`config.mk`:
```
export PLATFORM = asap7
export DESIGN_NAME = tff_counter
export DESIGN_NICKNAME = d
export VERILOG_FILES = /design/src/rtl/tff_pkg.sv /design/src/rtl/t_ff_cell.sv /design/src/rtl/tff_counter.sv
export SDC_FILE = /design/constraint.sdc
export NUM_CORES = 1
export LEC_CHECK = 0
export ABC_CLOCK_PERIOD_IN_PS = 265
export BUFFER_PORTS_ARGS = -buffer_cell BUFx2_ASAP7_75t_R
export CORE_AREA = 1 1 5.1 5.3
export CORNER = TC
export CTS_CLUSTER_DIAMETER = 20
export CTS_CLUSTER_SIZE = 30
export DETAILED_ROUTE_END_ITERATION = 12
export DIE_AREA = 0 0 6.1 6.3
export PLACE_DENSITY = 0.61
export SYNTH_ARGS = -nofsm -noshare
export SYNTH_HDL_FRONTEND = slang
export SYNTH_HIERARCHICAL = 1
export SYNTH_MINIMUM_KEEP_SIZE = 0
export SYNTH_SLANG_ARGS = --single-unit
```
`constraint.sdc`:
```
# times in ps, capacitances in fF
create_clock -name clk -period 265 [get_ports clk]
set_input_delay 13.25 -clock clk [delete_from_list [all_inputs] [get_ports clk]]
set_output_delay 13.25 -clock clk [all_outputs]
set_load 10 [all_outputs]
```
`src/rtl/tff_pkg.sv`:
```
// Shared types and limits for the T flip-flop counter family.
// Imported by the counter top and its bit cell.
package tff_pkg;

  typedef enum logic {
    CNT_WRAP,
    CNT_SAT
  } cnt_mode_e;

  localparam int MAX_WIDTH = 32;

endpackage

```
`src/rtl/t_ff_cell.sv`:
```
// Single toggle flip-flop bit with synchronous active-low reset
// and a synchronous parallel-load override.
module t_ff_cell
  import tff_pkg::*;
#(
  parameter logic INIT = 1'b0
) (
  input  logic clk,
  input  logic rst,
  input  logic t,
  input  logic ld,
  input  logic ld_val,
  output logic q
);

  always_ff @(posedge clk) begin
    if (!rst) begin
      q <= INIT;
    end else if (ld) begin
      q <= ld_val;
    end else begin
      q <= q ^ t;
    end
  end

endmodule

```
`src/rtl/tff_counter.sv`:
```
// Up/down counter built from a row of T flip-flop cells, with
// wrap/saturate mode, terminal-count flag and event pulse.
module tff_counter
  import tff_pkg::*;
#(
  parameter int          WIDTH     = 4,
  parameter int unsigned SATURATE  = 0,
  parameter int unsigned RESET_VAL = 0
) (
  input  logic             clk,
  input  logic             rst,
  input  logic             en,
  input  logic             up,
  input  logic             load,
  input  logic [WIDTH-1:0] d,
  output logic [WIDTH-1:0] q,
  output logic             tc,
  output logic             evt
);

  localparam cnt_mode_e MODE =
    (SATURATE != 0) ? CNT_SAT : CNT_WRAP;
  localparam logic [WIDTH-1:0] RST_V =
    RESET_VAL[WIDTH-1:0];

  if (WIDTH < 2 || WIDTH > MAX_WIDTH) begin : g_bad_width
    $error("tff_counter: WIDTH out of range");
  end

  logic [WIDTH-1:0] up_all;
  logic [WIDTH-1:0] dn_all;
  logic [WIDTH-1:0] t;
  logic             at_bnd;
  logic             hold;

  // up_all[i]: all bits below i are ones; dn_all[i]: all are zeros
  always_comb begin
    up_all    = '0;
    dn_all    = '0;
    up_all[0] = 1'b1;
    dn_all[0] = 1'b1;
    for (int i = 1; i < WIDTH; i++) begin
      up_all[i] = up_all[i-1] & q[i-1];
      dn_all[i] = dn_all[i-1] & ~q[i-1];
    end
  end

  always_comb begin
    at_bnd = up ? (up_all[WIDTH-1] & q[WIDTH-1])
                : (dn_all[WIDTH-1] & ~q[WIDTH-1]);
    hold   = (MODE == CNT_SAT) && at_bnd;
    t      = '0;
    if (en && !hold) begin
      t = up ? up_all : dn_all;
    end
  end

  assign tc = at_bnd;

  for (genvar i = 0; i < WIDTH; i++) begin : g_bit
    t_ff_cell #(
      .INIT(RST_V[i])
    ) u_cell (
      .clk   (clk),
      .rst   (rst),
      .t     (t[i]),
      .ld    (load),
      .ld_val(d[i]),
      .q     (q[i])
    );
  end

  always_ff @(posedge clk) begin
    if (!rst) begin
      evt <= 1'b0;
    end else if (load) begin
      evt <= 1'b0;
    end else begin
      evt <= en && at_bnd;
    end
  end

endmodule

```
* Word-level counts from Yosys, hierarchy flattened *
Index checks and enable logic that the tools add are counted.

word-level totals
  flip-flop bits (word level) = 5
  bits of input ports = 9
  output and inout port bits = 6
  logic and storage cells = 29

cells by class
  multiplexer cells = 7
  bitwise gates (word level) = 15
  reductions and logical operators = 2

operator list
  kind                number
  two-way mux 4 bit   2
  bitwise AND 1 bit   6
  two-way mux 1 bit   5
  NOT 1 bit           5
  XOR 1 bit           4
  OR reduction 2 bit  1
  logical AND 1 bit   1

* Depth between registers and ports, before layout *
Gate-level depths: netlist of run 1.

  depth after elaboration = 7
  mapped depth = 6
  gate-level depth less buffers = 6

* Hierarchy *
Netlist of run 1, hierarchy kept.

modules (own cells, without submodules)
  module       times used  cells each  area an instance (µm²)  seq. area each (µm²)
  t_ff_cell    4           6           0.875                   0.292
  tff_counter  1           18          2.085                   0.292

* Least setup slack after synthesis of run 1 *
OpenSTA, ideal clock, no wires.

  path kind = register -> register
  start point = reg g_bit[0].u_cell.q
  end point = reg evt
  setup time = 20.5 ps
  arrival = 262.3 ps
  data required time = 244.5 ps
  slack = -17.8 ps
  cell stages (with the launch flop) = 5
  path buffers = 0
  clock period less this slack = 282.8 ps
  path through = DFFHQNx1 INVx1 AND5x2 AO31x2 AND4x2

between the ends
  longest elaborated chain between the ends = 6
  elaborated cells between the ends (all ways) = 9
  classes of those cells = mux (1); bitwise (7); reduce/logical (1)

RTL lines
  item                            RTL line           RTL
  start, declared                 t_ff_cell.sv:13    output logic q
  start signal, assigned          t_ff_cell.sv:20    q <= ld_val;
  start signal, assigned          t_ff_cell.sv:22    q <= q ^ t;
  NOT 1 bit                       tff_counter.sv:44  dn_all[i] = dn_all[i-1] & ~q[i-1];
  bitwise AND 1 bit (2 in a row)  tff_counter.sv:44
  bitwise AND 1 bit               tff_counter.sv:50  : (dn_all[WIDTH-1] & ~q[WIDTH-1]);
  two-way mux 1 bit (*)           tff_counter.sv:49  at_bnd = up ? (up_all[WIDTH-1] & q[WIDTH-1])
  via tc                          tff_counter.sv:17  output logic tc,
  logical AND 1 bit (*)           tff_counter.sv:79  evt <= en && at_bnd;
  end signal, assigned            tff_counter.sv:79
  end, declared                   tff_counter.sv:18  output logic evt

The timed path passes the listed nets; every way through them passes the cells marked *.
A chain may end at the register's enable or synchronous reset.

* Worst setup path after layout of run 1 *
  start point = reg g_bit[1].u_cell.q
  end point = out tc

between the ends
  longest elaborated chain between the ends = 5
  elaborated cells between the ends (all ways) = 8
  classes of those cells = mux (1); bitwise (7)

RTL lines
  item                            RTL line
  start, declared                 t_ff_cell.sv:13
  start signal, assigned          t_ff_cell.sv:20
  start signal, assigned          t_ff_cell.sv:22
  NOT 1 bit                       tff_counter.sv:44
  bitwise AND 1 bit (2 in a row)  tff_counter.sv:44
  bitwise AND 1 bit               tff_counter.sv:50
  two-way mux 1 bit (*)           tff_counter.sv:49
  end, declared                   tff_counter.sv:17

Mark *: on every way between the ends. The rest lies on a longest branch, timed or not.

==> run_results.csv, run 1 <==
group,metric,value,unit
route,drt-total-wl,96,um
cells_and_area,final_common_cell,"BUFx2",
run_status,outcome,"finished clean",
placed_design,place.gp.congestion,0.457,
sta,min_period,241,ps
global_routing,grt_use_total,0.0366,
synth,avgSynthCellArea,0.133,sq um
floorplan,io_pins,15,
clocking,postCtsSetupBuffers,0,
sta,hold_viol,0,
floorplan,die-area,38.4,sq um
worst_hold_path,worstHoldPathType,"input pin to register",
sta,finalClockSkew,1.41,ps
cells_and_area,fin_cells,90,
floorplan,die_x,6.10,um
sta,max-slew-margin-rel,0.841,
cells_and_area,final_cell_mix,"BUFx2, INVx1, AND3x1, AO31x2, DFFHQNx1",
route,viasPerCell,4.52,
worst_hold_path,min_delay_path_depth,2,
global_routing,grt_pass1_wl,169,um
clocking,htree_levels,1,
placed_design,dp_hpwl,80.6,um
route,dr.first_iter.drc_count,1,
cells_and_area,nets,70,
synth,syn_area,5.58,sq um
worst_hold_path,worstHoldStart,"en",
synth,synth_seq_cells,5,
cells_and_area,drive_gt1_frac,0.567,
sta,timing.fmax,4150,MHz
critical_path,r2r_slack,49,ps
cells_and_area,syn2layout_area_growth,40.2,%
critical_path,slowest_stage,"DFFHQNx1",
cells_and_area,finalInstanceArea,7.83,sq um
synth,syn-instance-count,42,
sta,finalWorstSetupSlack,24.1,ps
placed_design,dp_slack,43.7,ps
sta,min_period_over_period,0.909,
critical_path,rr_worst_depth,6,
critical_path,slowest_delay,62,ps
sta,tns,0,ps
critical_path,cp_cell_sequence,"INVx2, AND5x2, AO31x2, BUFx2",
sta,setup_viol,0,
power_and_ir_drop,leakage,5.72,nW
clocking,path_clk_slew,12,ps
clocking,cts_buffer_depth,2,
critical_path,r2r_end,"g_bit[3].u_cell/q$_SDFF_PN0_",
sta,worst_pin_slew,50.8,ps
floorplan,std_cell_rows,15,
route,ant_nets,0,
critical_path,cp-start-kind,"register",
synth,ys_warn_count,36,
route,vias,407,
route,wl_per_cell,1.07,um
clocking,clock_latency,36,ps
placed_design,dp_cells,86,
floorplan,initial_core_util,0.340,
placed_design,port_buffers,14,
sta,slew_viol_final,0,
critical_path,crit_path_end_kind,"output pin",
sta,rsz0062_at_grt,"no",
worst_hold_path,holdPathEnd,"evt$_SDFF_PP0_",
floorplan,core,16.4,sq um
synth,seq_area_frac_synth,0.261,
synth,ys_types,11,
synth,synth_nets,51,
global_routing,grt_pass1_vias,434,
critical_path,path_class,"register to output pin",
clocking,cts.sinks,5,
clocking,cts.repair.resized,0,
global_routing,grt-ovfl-total,0,
run,maxCapViolations,0,
power_and_ir_drop,p_per_area,10300,nW/um^2
cells_and_area,num_antenna_cells,0,
global_routing,grt_max_degree,10,
clocking,holdBufCountCts,0,
critical_path,required,252,ps
placed_design,place_area,7.54,sq um
power_and_ir_drop,irDropWorstVdd,3.40,mV
critical_path,worst-path-max-fanout,5,
clocking,cts-root-buf,"BUFx2",
clocking,cts_made_buffers,3,
critical_path,critical_path_arrival,228,ps
clocking,cts_tree,"done",
critical_path,reg2reg_from,"g_bit[0].u_cell/q$_SDFF_PN0_",
floorplan,die_h,6.30,um
route,drt_first_pass_iters,2,
route,drc,0,
-- through the flow --
stage / hold WS, ps / utilization / power, mW
floorplan: 16.5 / - / 0.0497
global placement: 44.5 / 0.460 / 0.0571
detailed placement: 44.9 / 0.460 / 0.0572
CTS: 4.83 / 0.477 / 0.0818
global route: 4.50 / 0.477 / 0.0838
finish: 4.24 / 0.477 / 0.0810
-- final cells by class --
class	instances	area, sq um
clock buffer	4	0.292
fill	103	8.57
inverter	12	0.583
multi-input combinational	25	3.60
sequential	5	1.46
tap	30	0.875
timing repair buffer	14	1.02
-- worst max path at each step --
| stage | from | endpoint |
|---|---|---|
| floorplan | g_bit[0].u_cell/q$_SDFF_PN0_ | evt$_SDFF_PP0_ |
| global route | g_bit[1].u_cell/q$_SDFF_PN0_ | tc |
| global placement | g_bit[1].u_cell/q$_SDFF_PN0_ | g_bit[3].u_cell/q$_SDFF_PN0_ |
| detailed placement | g_bit[0].u_cell/q$_SDFF_PN0_ | g_bit[3].u_cell/q$_SDFF_PN0_ |
| CTS | g_bit[1].u_cell/q$_SDFF_PN0_ | tc |
| finish | g_bit[1].u_cell/q$_SDFF_PN0_ | tc |
-- cell usage after synthesis, drive strengths merged --
master | count | share of area
AND2 | 3 | 0.047
DFFHQN | 5 | 0.26
AND5 | 1 | 0.052
AO21 | 2 | 0.031
AND3 | 5 | 0.078
AND4 | 2 | 0.042
INV | 12 | 0.094
XNOR2 | 5 | 0.15
NOR2 | 2 | 0.031
AO31 | 5 | 0.21
-- per-layer routing --
layer | routed length (um) | track usage
M2 | 36 | 0.0668
M4 | 11 | 0.0310
M3 | 42 | 0.0635
M7 | 0 | 0
M6 | 0 | 0
M5 | 6 | 0.0218
-- report_power, final --
group / total, mW / leakage, nW / switching [mW] / internal (mW)
combinational: 0.0299 / 4.32 / 0.0183 / 0.0115
clock: 0.0246 / 0.273 / 0.00950 / 0.0151
sequential: 0.0265 / 1.13 / 0.00179 / 0.0247
-- flip-flops by register name (all words and copies together) (netlist names) --
signal          count
g_bit.u_cell/q      4
evt                 1
-- worst max-delay path: cells and delay by family (launching register included) --
family | cells | cell delay [ps]
DFF | 1 | 62
buffers and inverters | 2 | 60
and+or+nand+nor | 1 | 42
AOI/OAI and AO/OA | 1 | 26
-- kinds of logic (layout without fill, tap and decap cells) --
kind of cell	after synthesis	after routing	synth area share
flip-flops	5	5	0.261
AO/OA/AOI/OAI	7	7	0.240
XOR/XNOR	5	5	0.154
AND/OR/NAND/NOR	13	13	0.251
buffers and inverters	12	30	0.0940
No activity file was read; power rests on OpenSTA's default activity.
==> run 2, diff against run 1 <==
- CTS_BUF_LIST: not set -> BUFx16f_ASAP7_75t_R
- HOLD_SLACK_MARGIN: not set -> 5.0
==> run 2 against run 1 <==
  * Global-route usage increased by 0.46 points
  * Clock skew fell by 0.38 ps
  * Register-to-register slack got worse by 2 ps
  * Largest cell class unchanged
  * Utilization increased by 4.4 points
  * Wire length increased by 4.2%
  * Sequential power about the same
==> run_results.csv, run 2 (synthesized netlist as in run 1, its figures left out) <==
group,metric,value,unit
run_status,outcome,"finished clean",
critical_path,cp-start-kind,"register",
route,vias,409,
cells_and_area,nets,70,
clocking,clock_latency,34,ps
cells_and_area,syn2layout_area_growth,53.0,%
clocking,cts-root-buf,"BUFx16f",
clocking,cts_buffer_depth,2,
placed_design,port_buffers,14,
sta,setup_viol,0,
critical_path,rr_worst_depth,6,
worst_hold_path,worstHoldPathType,"input pin to register",
critical_path,path_class,"register to output pin",
clocking,htree_levels,1,
cells_and_area,top_register,"g_bit.u_cell/q",
clocking,postCtsSetupBuffers,0,
global_routing,grt_pass1_wl,175,um
cells_and_area,top_regs,"g_bit.u_cell/q: 4 flops, evt: 1 flops",
power_and_ir_drop,swShare,0.240,
sta,rsz0062_at_grt,"no",
cells_and_area,num_antenna_cells,0,
run,maxCapViolations,0,
route,wl_per_cell,1.11,um
power_and_ir_drop,clkPwrFrac,0.626,
route,dr.first_iter.drc_count,1,
placed_design,dp_hpwl,80.6,um
global_routing,grt_max_degree,10,
power_and_ir_drop,power,0.151,mW
critical_path,critical_path_arrival,224,ps
sta,slew_viol_final,0,
clocking,path_clk_slew,7,ps
route,drt_first_pass_iters,2,
floorplan,initial_core_util,0.340,
power_and_ir_drop,p_seq_frac,0.177,
cells_and_area,num-fill-cells,97,
sta,min_period_over_period,0.895,
sta,hold_viol,0,
placed_design,place.gp.congestion,0.457,
cells_and_area,drive_gt1_frac,0.550,
sta,finalClockSkew,1.03,ps
route,ant_nets,0,
sta,tns,0,ps
sta,min_period,237,ps
placed_design,dp_slack,43.7,ps
floorplan,io_pins,15,
global_routing,grt_pass1_vias,441,
clocking,cts.repair.resized,0,
power_and_ir_drop,p_comb_frac,0.197,
power_and_ir_drop,p_switching,0.0363,mW
cells_and_area,final_common_cell,"BUFx2",
cells_and_area,final_cell_mix,"BUFx2, INVx1, AND3x1, AO31x2, DFFHQNx1",
critical_path,worst-path-max-fanout,5,
floorplan,die-area,38.4,sq um
floorplan,core,16.4,sq um
critical_path,crit_path_end_kind,"output pin",
global_routing,grt-ovfl-total,0,
clocking,holdBufCountCts,0,
cells_and_area,largest_register_ff_count,4,
floorplan,die_h,6.30,um
power_and_ir_drop,p_int,0.115,mW
sta,max-slew-margin-rel,0.841,
sta,finalWorstSetupSlack,27.9,ps
clocking,cts_made_buffers,3,
route,m3_length,43,um
worst_hold_path,min_delay_path_depth,2,
sta,timing.fmax,4220,MHz
power_and_ir_drop,leakage,7.01,nW
critical_path,r2r_slack,48,ps
global_routing,grt_use_total,0.0412,
clocking,cts.sinks,5,
floorplan,die_x,6.10,um
power_and_ir_drop,p_per_area,17700,nW/um^2
route,drt-total-wl,100,um
route,drc,0,
route,wl_m2,35,um
critical_path,required,252,ps
route,viasPerCell,4.54,
route,wl_m4,10,um
sta,worst_pin_slew,50.8,ps
power_and_ir_drop,irDropWorstVdd,5.80,mV
clocking,cts_tree,"done",
floorplan,std_cell_rows,15,
-- run 2: area by class of cell --
cell class | count | area [sq um] | area share
clock buffer | 3 | 0.962 | 0.113
clock inverter | 1 | 0.0437 | 0.00512
inverter | 12 | 0.583 | 0.0683
multi-input combinational | 25 | 3.60 | 0.422
sequential | 5 | 1.46 | 0.171
tap | 30 | 0.875 | 0.102
timing repair buffer | 14 | 1.02 | 0.119
-- run 2: final timing paths --
| check | endpoint | start |
|---|---|---|
| worst max-delay path | tc | g_bit[1].u_cell/q$_SDFF_PN0_ |
| worst min-delay path | evt$_SDFF_PP0_ | en |
| worst max register to register | g_bit[3].u_cell/q$_SDFF_PN0_ | g_bit[0].u_cell/q$_SDFF_PN0_ |
| worst min register to register | g_bit[0].u_cell/q$_SDFF_PN0_ | g_bit[0].u_cell/q$_SDFF_PN0_ |
-- run 2: routing by layer --
metal	track usage	part of all wire	vias to the layer above
M7	0	0	-
M6	0	0	0
M5	0.0479	0.10	0
M4	0.0287	0.10	11
M3	0.0635	0.43	25
M2	0.0689	0.35	206
M1	-	-	167
-- run 2: power by group through the flow --
stage	sequential (mW)	combinational (mW)	clock (mW)
final	0.0267	0.0299	0.0947
after CTS	0.0268	0.0301	0.0959
after global routing	0.0269	0.0310	0.0982
after global placement	0.0271	0.0300	0
after floorplan	0.0270	0.0227	0
after detailed placement	0.0271	0.0301	0
-- run 2: critical path, stage by stage (launching register included) --
cell      delay (ps)
DFFHQNx1          60
INVx2             23
AND5x2            42
AO31x2            26
BUFx2             37
-- run 2: through the flow --
stage / hold WS, ps / cells / cell area (sq um) / util
finish: 7.94 / 90 / 8.54 / 0.521
global route: 8.71 / 90 / 8.54 / 0.521
CTS: 8.33 / 90 / 8.54 / 0.521
detailed placement: 44.9 / 86 / 7.54 / 0.460
global placement: 44.5 / 86 / 7.54 / 0.460
floorplan: 16.5 / 42 / 5.64 / -
